`src/rtl/puf_pkg.sv`:
```
// puf_pkg: shared constants for the PUF challenge sequencer slice.
// Holds the FSM state encodings, the challenge width, the LFSR tap mask,
// the default run parameters and the challenge-advance helper.
package puf_pkg;

  localparam int CHALL_W     = 8;
  localparam int DEF_N_BITS  = 8;
  localparam int DEF_TIMEOUT = 1024;

  // Taps at bits 7,5,4,3: x^8+x^6+x^5+x^4+1, maximal length (period 255).
  localparam logic [CHALL_W-1:0] LFSR_TAPS = 8'hB8;

  typedef logic [1:0] state_t;
  localparam state_t ST_IDLE  = 2'd0;
  localparam state_t ST_CLEAR = 2'd1;
  localparam state_t ST_WAIT  = 2'd2;
  localparam state_t ST_DONE  = 2'd3;

  function automatic logic [CHALL_W-1:0] lfsr_next(input logic [CHALL_W-1:0] c);
    return {c[CHALL_W-2:0], ^(c & LFSR_TAPS)};
  endfunction

endpackage

```
`src/rtl/puf_challenge_seq_if.sv`:
```
// puf_challenge_seq_if: link between the sequencer and one puf_bit instance.
// master (sequencer): drives puf_chall/puf_en/puf_rst, receives puf_resp/puf_finish.
// slave (puf_bit):    receives puf_chall/puf_en/puf_rst, drives puf_resp/puf_finish.
interface puf_challenge_seq_if import puf_pkg::*; ();

  logic [CHALL_W-1:0] puf_chall;
  logic               puf_en;
  logic               puf_rst;
  logic               puf_resp;
  logic               puf_finish;

  modport master (output puf_chall, puf_en, puf_rst, input puf_resp, puf_finish);
  modport slave  (input puf_chall, puf_en, puf_rst, output puf_resp, puf_finish);

endinterface

```
`src/rtl/puf_chall_lfsr.sv`:
```
// puf_chall_lfsr: challenge register, loads a seed or advances by the LFSR.
// Latency: chall updates on the edge where load or step is sampled.
// Backpressure: none; load has priority over step. Ports: clk, rst, load, step, seed -> chall.
module puf_chall_lfsr import puf_pkg::*; (
  input  logic               clk,
  input  logic               rst,
  input  logic               load,
  input  logic               step,
  input  logic [CHALL_W-1:0] seed,
  output logic [CHALL_W-1:0] chall
);

  // An all-zero state would lock the LFSR, so a zero seed becomes 1.
  always_ff @(posedge clk or posedge rst) begin
    if (rst) begin
      chall <= '0;
    end else if (load) begin
      chall <= (seed == '0) ? {{(CHALL_W-1){1'b0}}, 1'b1} : seed;
    end else if (step) begin
      chall <= lfsr_next(chall);
    end
  end

endmodule

```
`src/rtl/puf_challenge_seq.sv`:
```
// puf_challenge_seq: runs N_BITS challenges through one puf_bit and packs the responses.
// Latency: per bit 1 CLEAR cycle + k WAIT cycles (k = finish cycle or TIMEOUT); done after 1 + sum.
// Backpressure: start ignored while busy; abort returns to IDLE from any active state, keeping partials.
// Ports: clk, rst, start, abort, seed -> busy, done, err, resp_word; puf (master modport) to puf_bit.
// Build option PUF_MAJORITY_EN: each challenge evaluated three times, bit = majority vote.
module puf_challenge_seq import puf_pkg::*; #(
  parameter int N_BITS  = DEF_N_BITS,
  parameter int TIMEOUT = DEF_TIMEOUT
) (
  input  logic                clk,
  input  logic                rst,
  input  logic                start,
  input  logic                abort,
  input  logic [CHALL_W-1:0]  seed,
  output logic                busy,
  output logic                done,
  output logic                err,
  output logic [N_BITS-1:0]   resp_word,
  puf_challenge_seq_if.master puf
);

  localparam int IDX_W  = $clog2(N_BITS);
  localparam int TCNT_W = $clog2(TIMEOUT);

  state_t            state;
  logic [IDX_W-1:0]  idx;
  logic [TCNT_W-1:0] tcnt;

  logic accept, tmo, cap, last_idx, last_eval, bit_val;

  assign accept   = (state == ST_IDLE) && start;
  assign tmo      = (tcnt == TCNT_W'(TIMEOUT - 1));
  // A capture ends the current evaluation; abort in the same cycle wins.
  assign cap      = (state == ST_WAIT) && !abort && (puf.puf_finish || tmo);
  assign last_idx = (idx == IDX_W'(N_BITS - 1));

`ifdef PUF_MAJORITY_EN
  logic [1:0] rep;
  logic [1:0] votes;
  logic [1:0] votes_nxt;

  // A timed-out evaluation contributes a 0 vote.
  assign votes_nxt = votes + {1'b0, puf.puf_finish & puf.puf_resp};
  assign last_eval = (rep == 2'd2);
  assign bit_val   = (votes_nxt >= 2'd2);

  always_ff @(posedge clk or posedge rst) begin
    if (rst) begin
      rep   <= '0;
      votes <= '0;
    end else if (accept) begin
      rep   <= '0;
      votes <= '0;
    end else if (cap) begin
      if (last_eval) begin
        rep   <= '0;
        votes <= '0;
      end else begin
        rep   <= rep + 2'd1;
        votes <= votes_nxt;
      end
    end
  end
`else
  assign last_eval = 1'b1;
  assign bit_val   = puf.puf_finish & puf.puf_resp;
`endif

  always_ff @(posedge clk or posedge rst) begin
    if (rst) begin
      state     <= ST_IDLE;
      idx       <= '0;
      tcnt      <= '0;
      resp_word <= '0;
      err       <= 1'b0;
    end else begin
      case (state)
        ST_IDLE: begin
          if (start) begin
            idx       <= '0;
            resp_word <= '0;
            err       <= 1'b0;
            state     <= ST_CLEAR;
          end
        end
        ST_CLEAR: begin
          tcnt  <= '0;
          state <= abort ? ST_IDLE : ST_WAIT;
        end
        ST_WAIT: begin
          if (abort) begin
            state <= ST_IDLE;
          end else if (cap) begin
            if (!puf.puf_finish) err <= 1'b1;
            state <= ST_CLEAR;
            if (last_eval) begin
              resp_word[idx] <= bit_val;
              if (last_idx) state <= ST_DONE;
              else          idx   <= idx + 1'b1;
            end
          end else begin
            tcnt <= tcnt + 1'b1;
          end
        end
        default: state <= ST_IDLE;  // ST_DONE lasts one cycle
      endcase
    end
  end

  puf_chall_lfsr u_lfsr (
    .clk   (clk),
    .rst   (rst),
    .load  (accept),
    .step  (cap && last_eval && !last_idx),
    .seed  (seed),
    .chall (puf.puf_chall)
  );

  assign busy        = (state != ST_IDLE);
  assign done        = (state == ST_DONE) && !abort;
  assign puf.puf_en  = (state == ST_WAIT);
  assign puf.puf_rst = rst || (state == ST_CLEAR);

endmodule

```
`src/flat_wrapper.sv`:
```
// flat-port wrapper written by rule: the top's interface ports become plain ports
module puf_challenge_seq_flat import puf_pkg::*;
#(
  parameter int N_BITS  = DEF_N_BITS,
  parameter int TIMEOUT = DEF_TIMEOUT
)
  (clk, rst, start, abort, seed, busy, done, err, resp_word, puf_puf_chall, puf_puf_en, puf_puf_rst, puf_puf_resp, puf_puf_finish);
  puf_challenge_seq_if puf_i ();
  input  logic clk;
  input  logic rst;
  input  logic start;
  input  logic abort;
  input  logic [CHALL_W-1:0] seed;
  output logic busy;
  output logic done;
  output logic err;
  output logic [N_BITS-1:0] resp_word;
  output wire logic [$bits(puf_i.puf_chall)-1:0] puf_puf_chall;
  output wire logic [$bits(puf_i.puf_en)-1:0] puf_puf_en;
  output wire logic [$bits(puf_i.puf_rst)-1:0] puf_puf_rst;
  input wire logic [$bits(puf_i.puf_resp)-1:0] puf_puf_resp;
  input wire logic [$bits(puf_i.puf_finish)-1:0] puf_puf_finish;
  assign puf_puf_chall = puf_i.puf_chall;
  assign puf_puf_en = puf_i.puf_en;
  assign puf_puf_rst = puf_i.puf_rst;
  assign puf_i.puf_resp = puf_puf_resp;
  assign puf_i.puf_finish = puf_puf_finish;
  puf_challenge_seq #(.N_BITS(N_BITS), .TIMEOUT(TIMEOUT)) u_core (.clk(clk), .rst(rst), .start(start), .abort(abort), .seed(seed), .busy(busy), .done(done), .err(err), .resp_word(resp_word), .puf(puf_i));
endmodule
```
`config.mk`:
```
export PLATFORM = ihp-sg13g2
export DESIGN_NAME = puf_challenge_seq_flat
export DESIGN_NICKNAME = d
export VERILOG_FILES = /design/src/rtl/puf_pkg.sv /design/src/rtl/puf_challenge_seq_if.sv /design/src/rtl/puf_chall_lfsr.sv /design/src/rtl/puf_challenge_seq.sv /design/src/flat_wrapper.sv
export SDC_FILE = /design/constraint.sdc
export NUM_CORES = 1
export LEC_CHECK = 0
export BUFFER_PORTS_ARGS = -buffer_cell sg13g2_buf_2
export CAP_MARGIN = 0
export CORE_MARGIN = 20
export CORE_UTILIZATION = 40
export DETAILED_ROUTE_END_ITERATION = 10
export SYNTH_ARGS = -nofsm -noshare
export SYNTH_HDL_FRONTEND = slang
export SYNTH_SLANG_ARGS = --single-unit
```
`constraint.sdc`:
```
create_clock -name clk -period 1.3 [get_ports clk]
set_input_delay 0.26 -clock clk [delete_from_list [all_inputs] [get_ports clk]]
set_output_delay 0.26 -clock clk [all_outputs]
set_load 0.01 [all_outputs]
```
Word level (Yosys, flattened, before mapping)
Index checks and enable logic that the tools add are counted.
Cells by class
  $mul: 0
  $add $sub $neg: 2
  bitwise operators: 1
  reduce and logical (&&, ||, !) cells: 22
  shift-type cells: 0
  equality and inequality tests: 12
  div/mod/pow operators: 0
  mux-type cells: 29
  order comparisons: 2
Operators by type and width (count)
  2-to-1 mux 8 bit: 6
  2-to-1 mux 10 bit: 2
  case mux 10 bit (2 select lines): 1
  case mux 8 bit (2 select lines): 1
  2-to-1 mux 3 bit: 4
  adder 10 x 1 -> 10 bit, second input constant: 1
  equality test 10 bit, second input constant: 1
  2-to-1 mux 2 bit: 5
  inequality test 2 bit, second input constant: 5
  AND reduction 5 bit: 2
  bitwise mux 8 bit: 1
  zero test 8 bit: 1
  nonzero test 2 bit: 4
  parity 8 bit: 1
  logical AND 1 bit: 6
  case mux 2 bit (3 select lines): 1
  case mux 3 bit (2 select lines): 1
  2-to-1 mux 1 bit: 5
  equality test 2 bit, second input constant: 2
  < comparator 3 x 4 -> 1 bit, second input constant: 1
  AND reduction 4 bit: 1
  adder 3 x 1 -> 3 bit, second input constant: 1
  demux 1 bit (select 3 bit): 1
  equality test 3 bit, second input constant: 1
  other kinds (11): 13
Storage, ports and cells
  memory bits (writable): 0
  input bits: 14
  register bits: 32
  memory bits (read-only): 0
  bits in latches: 0
  output and inout bits: 21
  memories kept: 0

Depth between registers and ports, before layout
Gate-level depths: netlist of the first run.
  depth after elaboration: 8
  gate-level depth with buffers: 7
  mapped depth without buffers: 6

Cells and area by module
A second synthesis of the first run with hierarchy kept.
Second synthesis, totals
  cell total of the unflattened synthesis: 201
  area, all modules: 3113.5 sq um
Modules (own cells, without submodules)
  puf_challenge_seq: area an instance 2318.8 sq um, seq. area each 1175.7 sq um, instances 1, cells an instance 151
  puf_chall_lfsr: area an instance 794.7 sq um, seq. area each 391.9 sq um, instances 1, cells an instance 50

Worst setup path after synthesis of the first run
OpenSTA, ideal clock, no wires.
  kind: input -> output
  start point: input rst
  end point: output puf_puf_rst
  required time: 1.040 ns
  path slack: 0.106 ns
  arrival: 0.934 ns
  path buffers: 0
  cell stages on the path: 2
  cell sequence: inv_1 -> nand2_1
Between the ends
  longest elaborated chain between the ends: 1
RTL lines
  from (decl): line flat_wrapper.sv:10  | input logic rst;
  logical OR 1 bit: line puf_challenge_seq.sv:122  | assign puf.puf_rst = rst || (state == ST_CLEAR);
  to (decl): line flat_wrapper.sv:20  | output wire logic [$bits(puf_i.puf_rst)-1:0] puf_puf_rst;
Every way passes these cells.

Worst setup path in the final report of the first run
  start point: register u_core.state[0]
  end point: register u_core.tcnt[0]
Between the ends
  longest elaborated chain between the ends: 5
RTL lines
  from (decl): line puf_challenge_seq.sv:25  | state_t state;
  from (signal assigned): line puf_challenge_seq.sv:88  | state <= abort ? ST_IDLE : ST_WAIT;
  equality test 2 bit: line puf_challenge_seq.sv:34, puf_challenge_seq.sv:77
  logical AND 1 bit (2 in a row): line puf_challenge_seq.sv:34  | assign cap = (state == ST_WAIT) && !abort && (puf.puf_finish || tmo);
  inequality test 2 bit (no line)
  AND reduction 3 bit (no line)
  to (signal assigned): line puf_challenge_seq.sv:102  | tcnt <= tcnt + 1'b1;
  to (decl): line puf_challenge_seq.sv:27  | logic [TCNT_W-1:0] tcnt;
Several ways; a longest one is shown, not always the timed one.
A chain may end at the register's enable or synchronous reset.

==> results of run 1 <==
==> worst max path at each step <==
stage,endpoint,slack [ps],cells after the start
after detailed placement,u_core.tcnt[0]$_DFFE_PP0P_,90,6
after global placement,u_core.tcnt[0]$_DFFE_PP0P_,110,6
after global routing,u_core.u_lfsr.chall[6]$_DFFE_PP0P_,9,6
after floorplan,puf_puf_rst,110,2
after CTS,u_core.tcnt[0]$_DFFE_PP0P_,100,6
final,u_core.tcnt[0]$_DFFE_PP0P_,100,6
==> sequential cells by signal, summed over array words and instances (netlist names) <==
signal / count
u_core.err: 1
u_core.state: 2
u_core.u_lfsr.chall: 8
u_core.idx: 3
u_core.tcnt: 10
u_core.resp_word: 8
==> metrics by stage <==
step                std cells  total power [mW]  worst slack (ps)
floorplan                 187              2.14               106
global placement          234              2.38               111
detailed placement        234              2.38              91.7
CTS                       243              2.87               101
global route              243              2.98              8.80
finish                    243              2.83              99.2
==> where the power goes <==
| group | internal, mW | switching, mW | total (mW) |
|---|---|---|---|
| registers | 1.56 | 0.0941 | 1.65 |
| clock network | 0.252 | 0.224 | 0.477 |
| logic | 0.381 | 0.325 | 0.706 |
==> Yosys cell counts (2+ instances only) <==
library cell	n
dfrbpq_1	32
o21ai_1	24
nand2_1	22
mux2_1	21
inv_1	15
nand3_1	14
nor2_1	12
a21oi_1	9
and2_1	5
buf_1	4
nor3_1	4
and3_1	3
nand4_1	3
xnor2_1	3
buf_4	2
nor2b_1	2
nor3_2	2
or2_1	2
or4_1	2
==> worst max-delay path, cell delays in order, from the launching register on <==
cell	delay, ps
dfrbpq_1	200
nand2b_2	150
nor3_2	100
nor2b_1	290
buf_1	160
mux2_1	170
inv_1	30
==> cells by family (layout without fill, tap and decap cells) <==
kind of cell,Yosys count,after routing,share of synthesized area [%]
xor+xnor,3,3,1.38
simple gates,75,75,21.6
flops,32,32,49.8
buf+inv,22,78,5.19
mux,21,21,12.1
compound gates,34,34,9.91
==> layout make-up <==
| class | count | share of cell area, % |
|---|---|---|
| inverters | 15 | 2.21 |
| clock buffers | 9 | 3.53 |
| multi-input cells | 133 | 38.3 |
| repair buffers | 54 | 13.5 |
| flip-flops and latches | 32 | 42.4 |
==> metal layers <==
layer / share of wire [%] / global-route usage [%] / up-vias
Metal3: 46 / 8.44 / 10
Metal1: - / - / 784
Metal5: 0 / 0 / -
Metal2: 53 / 12.2 / 625
Metal4: 0.47 / 0 / 0
==> results.toml, run 1 <==
[timing]
slew_headroom_pct = 88.4
finalHoldViolCount = 0
whs_ps = 203
fin_skew_ps = 6.73
tightest_slew_ps = 290
layout_min_cycle_time_ps = 1200
setup_viol = 0
finalSetupTns_ps = 0
fmax_mhz = 833
rsz0062_at_grt = "false"
drv_fanout = 0
finalCritPeriodShare_pct = 92.4
maxSlewViolCount = 0

[synth]
ys_ff_latch = 32
synth_nets = 201
ys.flop_type = "dfrbpq_1"
synth_area_leaders = "dfrbpq_1 50%, mux2_1 12%, o21ai_1 6.9%"
syn_inst = 187
ys_types = 25
yosysWarnings = 1
netlist.area_leader.share_pct = 49.8
yosysTopAreaCell = "dfrbpq_1"
ys_seq_area_share_pct = 49.8
avgSynthCellArea_um2 = 16.8
netlist_area_um2 = 3150

[route]
wl_um = 5540
routed-via-count = 1419
drt_iter0_markers = 64
metal4_length_um = 26
detail-route-antenna-nets = 0
drtPass1Iterations = 4
drc = 0
post_drt_wl_per_cell_um = 22.8
dr_wl_metal3_um = 2560
drt-metal2-wl_um = 2950
viasPerCell = 5.84

[die]
ios = 35
initial_utilization_pct = 42.9
core_area_um2 = 7340
die-width_um = 129
rows = 22
dieArea_um2 = 16600
die_h_um = 129
tap_cells = 0

[placement]
dp_hpwl_um = 4380
io_buffers = 34
place_area_um2 = 3570
place.gp.congestion = 0.474

[global_routing]
grt_pass1_vias = 1517
grt_pass1_wl_um = 9000
grtUsageTotal_pct = 5.06
antenna_found_initial = 0
grt_overflow = 0
grt_max_degree = 9

[clock_network]
cts_tree = "done"
clock_path_buffers = 2
clock_latency_ps = 220
htree_levels = 3
cts_root_buffer = "buf_4"
cts_inserted_buffers = 9
hold_buffers = 0
cts_setup_buffers = 0
cts.clk_slew.worst_paths_ps = 40
cts_resized = 0
cts_sinks = 32

[power_and_ir_drop]
ir_drop_mv = 4.77
cellLeakagePower_nw = 246
powerDensity_nw_per_um2 = 767

[worst_setup_path]
crit_arrival_ps = 1310
crit_path_max_fanout = 7
r2r_cells = 6
crit_start = "u_core.state[0]$_DFFE_PP0P_"
reg2reg_from = "u_core.state[0]$_DFFE_PP0P_"
rr_endpoint = "u_core.tcnt[0]$_DFFE_PP0P_"
r2r_slack_ps = 100
start_kind = "register"
crit_path_end_kind = "register"
critical_path_class = "register to register"
critPathRequiredTime_ps = 1410

[finish]
final_common_cell = "buf_2"
post-route-util_pct = 50.3
fin_nets = 259
antenna_cells = 0
n_fill_cell = 428
multi_input_area_um2 = 1420
seq_area_um2 = 1570
final_area_um2 = 3700
layout-drive-gt1-share_pct = 21.8
most-common-layout-cells = "37 x buf_2, 32 x dfrbpq_1, 24 x o21ai_1, 22 x nand2_1, 21 x mux2_1"
areaGrowthSynthToFinish_pct = 17.4

[min_path]
hold_start = "abort"
min_path_type = "input port to register"
hold_path_end = "u_core.state[1]$_DFFE_PP0P_"
holdPathStages = 2

[run_status]
status = "completed"

[job]
maxCapViolCount = 0
Note: power is estimated with default switching activity, not from simulation.
==> inputs of run 2 (changes only) <==
--- a/config.mk
+++ b/config.mk
@@ -10,6 +10,7 @@
 export CORE_MARGIN = 20
 export CORE_UTILIZATION = 40
 export DETAILED_ROUTE_END_ITERATION = 10
+export SETUP_SLACK_MARGIN = 0.2
 export SYNTH_ARGS = -nofsm -noshare
 export SYNTH_HDL_FRONTEND = slang
 export SYNTH_SLANG_ARGS = --single-unit
==> run 2 against run 1 <==
Against the previous run:
- sequential cell count did not move
- critical path depth rose by 1
- final cell count rose by 7.8%
- worst setup slack improved by 76 ps
- combinational power rose by 13%
- clock-buffer cell count did not move
- non-clock buffer count rose by 19
- worst hold slack improved by 15 ps
- largest power group unchanged
- highest routed layer is now Metal5
==> results.toml, run 2 (synthesis results as in run 1) <==
[run_status]
status = "completed"

[placement]
place.gp.congestion = 0.491
place_inst = 234
place_area_um2 = 3540
dp_hpwl_um = 4540
io_buffers = 34

[route]
drc = 0
drt-metal2-wl_um = 3340
detail-route-antenna-nets = 0
highest_layer = "Metal5"
metal4_length_um = 106
drtPass1Iterations = 4
drt_iter0_markers = 66
routed-via-count = 1498
viasPerCell = 5.72
wl_um = 6020
post_drt_wl_per_cell_um = 23.0
dr_wl_metal3_um = 2570

[worst_setup_path]
max_stage_delay_ps = 200
crit_path_max_fanout = 8
critPathRequiredTime_ps = 1400
cpMostUsedCell = "o21ai_1"
crit_buf_inv = 2
critical_path.top_delay_family = "simple AND/OR/NAND/NOR gates"
cp_cell_sequence = "nand3_1 -> nor4_2 -> buf_2 -> o21ai_1 -> buf_4 -> o21ai_1 -> o21ai_1"
start_kind = "register"
crit_slowest_cell = "dfrbpq_2"
crit_path_end_kind = "register"
critical_path_class = "register to register"
crit_arrival_ps = 1230

[finish]
antenna_cells = 0
n_fill_cell = 429
layout-drive-gt1-share_pct = 26.7
largest_reg_flops = 10
fin_nets = 278
most-common-layout-cells = "38 x buf_2, 30 x buf_1, 25 x dfrbpq_1, 24 x o21ai_1, 21 x mux2_1"
final_area_um2 = 3890
areaGrowthSynthToFinish_pct = 23.5
stdcell_count = 262
top_regs = "u_core.tcnt x10, u_core.resp_word x8, u_core.u_lfsr.chall x8"
top_register = "u_core.tcnt"
final_common_cell = "buf_2"

[clock_network]
cts_sinks = 32
cts_tree = "done"
cts.clk_slew.worst_paths_ps = 40
hold_buffers = 0
htree_levels = 3
clock_path_buffers = 2
cts_root_buffer = "buf_4"
cts_inserted_buffers = 9
clock_latency_ps = 220

[timing]
maxSlewViolCount = 0
tightest_slew_ps = 270
setup_viol = 0
finalHoldViolCount = 0
layout_min_cycle_time_ps = 1120
finalSetupTns_ps = 0
rsz0062_at_grt = "true"
fin_skew_ps = 6.43
fmax_mhz = 889
slew_headroom_pct = 89.2
drv_fanout = 0
finalCritPeriodShare_pct = 86.5

[die]
die_h_um = 129
dieArea_um2 = 16600
core_area_um2 = 7340
ios = 35
initial_utilization_pct = 42.9
rows = 22
tap_cells = 0
die-width_um = 129

[global_routing]
grt_max_degree = 9
antenna_found_initial = 0
grtUsageTotal_pct = 5.32
grt_pass1_vias = 1547
grt_pass1_wl_um = 9340
grt_overflow = 0

[power_and_ir_drop]
total_power_mw = 2.92
ir_drop_mv = 5.57
powerDensity_nw_per_um2 = 751
cellLeakagePower_nw = 234

[job]
maxCapViolCount = 0

[min_path]
min_path_type = "input port to register"
run 2: cell count changes in the layout (fill, tap and decap cells not counted), sizes merged:
cell,before,now
buf,63,82
run 2: cell type report:
type                            instances  area (um^2)  area share [%]
Clock buffer                            9          131            3.36
Inverter                               15         85.3            2.19
Multi-Input combinational cell        133         1440            37.0
Sequential cell                        32         1580            40.6
Timing Repair Buffer                   73          653            16.8
run 2: worst reg2reg max path: cells and delay by family, from the launching register on:
kind	cells	stage delay, ps
AO/OA/AOI/OAI	3	250
buffers and inverters	2	240
flip-flops	1	200
AND/OR/NAND/NOR	2	330
run 2: per-layer routing:
layer / vias up / track usage [%]
Metal1: 818 / -
Metal2: 644 / 13.5
Metal3: 32 / 8.35
Metal4: 4 / 0.0866
Metal5: - / 0
run 2: metrics by stage:
stage / utilization (%) / hold slack (ps) / setup slack [ps]
2_1_floorplan: - / 274 / 217
3_3_place_gp: 48.2 / 272 / 52.1
3_5_place_dp: 48.2 / 280 / 51.7
4_1_cts: 51.6 / 201 / 202
5_1_grt: 52.9 / 202 / 99.0
6_report: 52.9 / 217 / 175
run 2: power breakdown:
part           total (mW)  switching, mW  internal, mW
registers            1.65         0.0885          1.56
logic               0.800          0.362         0.438
clock network       0.472          0.219         0.252
total                2.92          0.669          2.25
run 2: path summary, 6_finish.rpt:
path	end	startpoint	cells past startpoint	slack, ps
min reg2reg	u_core.err$_DFFE_PP0P_	u_core.err$_DFFE_PP0P_	2	280
min	u_core.state[1]$_DFFE_PP0P_	abort	2	220
max reg2reg	u_core.resp_word[3]$_DFFE_PP0P_	u_core.tcnt[5]$_DFFE_PP0P_	7	180
max	u_core.resp_word[3]$_DFFE_PP0P_	u_core.tcnt[5]$_DFFE_PP0P_	7	180
max in group asynchronous	u_core.u_lfsr.chall[2]$_DFFE_PP0P_	rst	3	720
min in group asynchronous	u_core.err$_DFFE_PP0P_	rst	2	290
run 2: what timing repair did:
item / CTS / global route
gates resized for setup: 6 / 13
pin swaps: 7 / 14
setup buffers: 12 / 7
setup endpoints to repair: 27 / 30
==> inputs of run 3 (changes only) <==
--- a/config.mk
+++ b/config.mk
@@ -5,6 +5,7 @@
 export SDC_FILE = /design/constraint.sdc
 export NUM_CORES = 1
 export LEC_CHECK = 0
+export ABC_AREA = 1
 export BUFFER_PORTS_ARGS = -buffer_cell sg13g2_buf_2
 export CAP_MARGIN = 0
 export CORE_MARGIN = 20
==> run 3 against run 2 <==
Against the previous run:
- sequential power about the same
- critical path depth increased by 5
- synthesized area increased by 9.9%
- critical endpoint is now u_core.idx[0]$_DFFE_PP0P_
- largest cell class is now multi-input gates
- largest power group unchanged
- highest routed layer is now Metal4
==> results.toml, run 3 <==
[run_status]
status = "completed"

[synth]
netlist_area_um2 = 3460
yosys-top-cells-count = "72 x nand2_1, 32 x dfrbpq_1, 23 x nand3_1"
avgSynthCellArea_um2 = 14.2
yosysMostFrequentCell = "nand2_1"
ys_types = 24
syn_inst = 243
yosysWarnings = 1
yosysTopAreaCell = "dfrbpq_1"
synth_area_leaders = "dfrbpq_1 45%, nand2_1 15%, nand3_1 6.0%"
ys_seq_area_share_pct = 45.3
ys_ff_latch = 32
ys.flop_type = "dfrbpq_1"
synth_nets = 257
netlist.area_leader.share_pct = 45.3

[placement]
place_inst = 298
place.gp.congestion = 0.500
io_buffers = 34
dp_hpwl_um = 5180

[clock_network]
clock_latency_ps = 220
cts_tree = "done"
cts_sinks = 32
htree_levels = 3
cts_inserted_buffers = 9
cts.clk_slew.worst_paths_ps = 40
cts_root_buffer = "buf_4"
clock_path_buffers = 2

[global_routing]
grtUsagemetal2_pct = 14.9
grtUsageTotal_pct = 5.65
grt_max_degree = 9
antenna_found_initial = 0
top_usage_layer = "Metal2"
grt_pass1_vias = 1843
grt_overflow = 0
grt_pass1_wl_um = 11100
grtUsagemetal4_pct = 0
use_metal3_pct = 8.52

[worst_setup_path]
rr_endpoint = "u_core.idx[0]$_DFFE_PP0P_"
crit_slowest_cell = "dfrbpq_2"
crit_path_end_kind = "register"
max_stage_delay_ps = 200
crit_start = "u_core.tcnt[3]$_DFFE_PP0P_"
critical_path_class = "register to register"
r2r_cells = 12
critPathRequiredTime_ps = 1410
crit_arrival_ps = 1410
crit_path_max_fanout = 3
cp_cell_sequence = "inv_1 -> nor3_2 -> nand3_1 -> nor3_2 -> nand3_1 -> buf_1 -> nand2_2 -> nand3_1 -> buf_1 -> buf_2 -> nand2_2 -> nand2_1"
r2r_slack_ps = 2
reg2reg_from = "u_core.tcnt[3]$_DFFE_PP0P_"
cpMostUsedCell = "nand3_1"
crit_path_end = "u_core.idx[0]$_DFFE_PP0P_"
start_kind = "register"

[timing]
finalCritPeriodShare_pct = 99.8
rsz0062_at_grt = "true"
layout_min_cycle_time_ps = 1300
maxSlewViolCount = 0
tightest_slew_ps = 215
slew_headroom_pct = 91.4
finalHoldViolCount = 0
drv_fanout = 0
fmax_mhz = 770
fin_skew_ps = 3.77
finalSetupTns_ps = 0
setup_viol = 0

[die]
initial_utilization_pct = 43.0
dieArea_um2 = 17700
tap_cells = 0
die-width_um = 133
rows = 23
ios = 35
die_h_um = 133
core_area_um2 = 8050

[route]
viasPerCell = 5.59
drtPass1Iterations = 4
routed-via-count = 1829
drt-metal2-wl_um = 3880
wl_um = 7080
post_drt_wl_per_cell_um = 21.6
metal4_length_um = 126
dr_wl_metal3_um = 3070
detail-route-antenna-nets = 0
drc = 0
drt_iter0_markers = 124

[power_and_ir_drop]
ir_drop_mv = 12.0
cellLeakagePower_nw = 247
powerDensity_nw_per_um2 = 724

[finish]
top_register = "u_core.tcnt"
stdcell_count = 327
antenna_cells = 0
top_regs = "u_core.tcnt x10, u_core.resp_word x8, u_core.u_lfsr.chall x8"
fin_nets = 337
areaGrowthSynthToFinish_pct = 27.1
layout-drive-gt1-share_pct = 30.0
most-common-layout-cells = "43 x nand2_1, 41 x buf_1, 40 x buf_2, 32 x nand2_2, 28 x dfrbpq_1"
largest_reg_flops = 10
final_common_cell = "nand2_1"

[job]
maxCapViolCount = 0

[min_path]
min_path_type = "input port to register"
[run 3: cell count changes after synthesis, moves of 3 or more]
cell      before  now
nand2_2        0    3
a21oi_1        9    3
nand2b_1       1    5
nand3_1       14   23
nor3_1         4   14
mux2_1        21    7
inv_1         15   19
nor2_1        12   17
and2_1         5    2
o21ai_1       24    4
buf_2          0    3
nand2_1       22   72
nand4_1        3   19
[run 3: power breakdown]
group	switching, mW	internal (mW)
registers	0.0947	1.56
logic	0.503	0.471
clock network	0.245	0.305
[run 3: metal layers]
layer,share of wire (%),vias up
Metal5,0,-
Metal4,1.8,0
Metal3,43,23
Metal2,55,812
Metal1,-,994
[run 3: area by class of cell]
| type | instances | area (um^2) |
|---|---|---|
| fill | 484 | 3660 |
| multi-input combinational | 178 | 1700 |
| sequential | 32 | 1570 |
| timing repair buffer | 83 | 840 |
| clock buffer | 15 | 174 |
| inverter | 19 | 107 |
[run 3: through the flow]
stage          total power, mW  cell area, um^2  utilization [%]  setup WS [ps]  hold WS [ps]
6_report                  3.18             4400             54.6           2.06           259
3_3_place_gp              2.49             3910             48.5           76.3           281
2_1_floorplan             2.21             3470                -           63.2           280
5_1_grt                   3.35             4400             54.6          -96.7           253
4_1_cts                   3.16             4280             53.1           58.7           249
3_5_place_dp              2.50             3910             48.5           23.8           283
[run 3: worst min-delay path by stage]
stage	startpoint	endpoint	cells past startpoint
after floorplan	u_core.tcnt[3]$_DFFE_PP0P_	u_core.tcnt[3]$_DFFE_PP0P_	2
after global placement	u_core.resp_word[7]$_DFFE_PP0P_	u_core.resp_word[7]$_DFFE_PP0P_	2
after detailed placement	u_core.resp_word[2]$_DFFE_PP0P_	u_core.resp_word[2]$_DFFE_PP0P_	2
after CTS	abort	u_core.state[1]$_DFFE_PP0P_	3
after global routing	abort	u_core.state[1]$_DFFE_PP0P_	3
final	abort	u_core.state[1]$_DFFE_PP0P_	3
[run 3: cells by family (layout without fill, tap and decap cells)]
| kind of cell | count (synthesis) | after routing | synth area share [%] |
|---|---|---|---|
| buffers and inverters | 33 | 117 | 8.55 |
| XOR/XNOR | 3 | 3 | 1.26 |
| multiplexers | 7 | 7 | 3.67 |
| AO/OA/AOI/OAI | 8 | 8 | 2.15 |
| flip-flops | 32 | 32 | 45.3 |
| AND/OR/NAND/NOR | 160 | 160 | 39.1 |
[run 3: worst max-delay path, delay by kind of cell, from the launching register on]
kind          cells  cell delay, ps
buf+inv           4             330
flops             1             200
simple gates      8             650
[run 3: repair_timing]
action,in CTS,in global routing
hold buffers,0,0
gates resized for setup,23,17
pin swaps,3,5
endpoints found under the setup margin,32,34
setup buffers,9,5
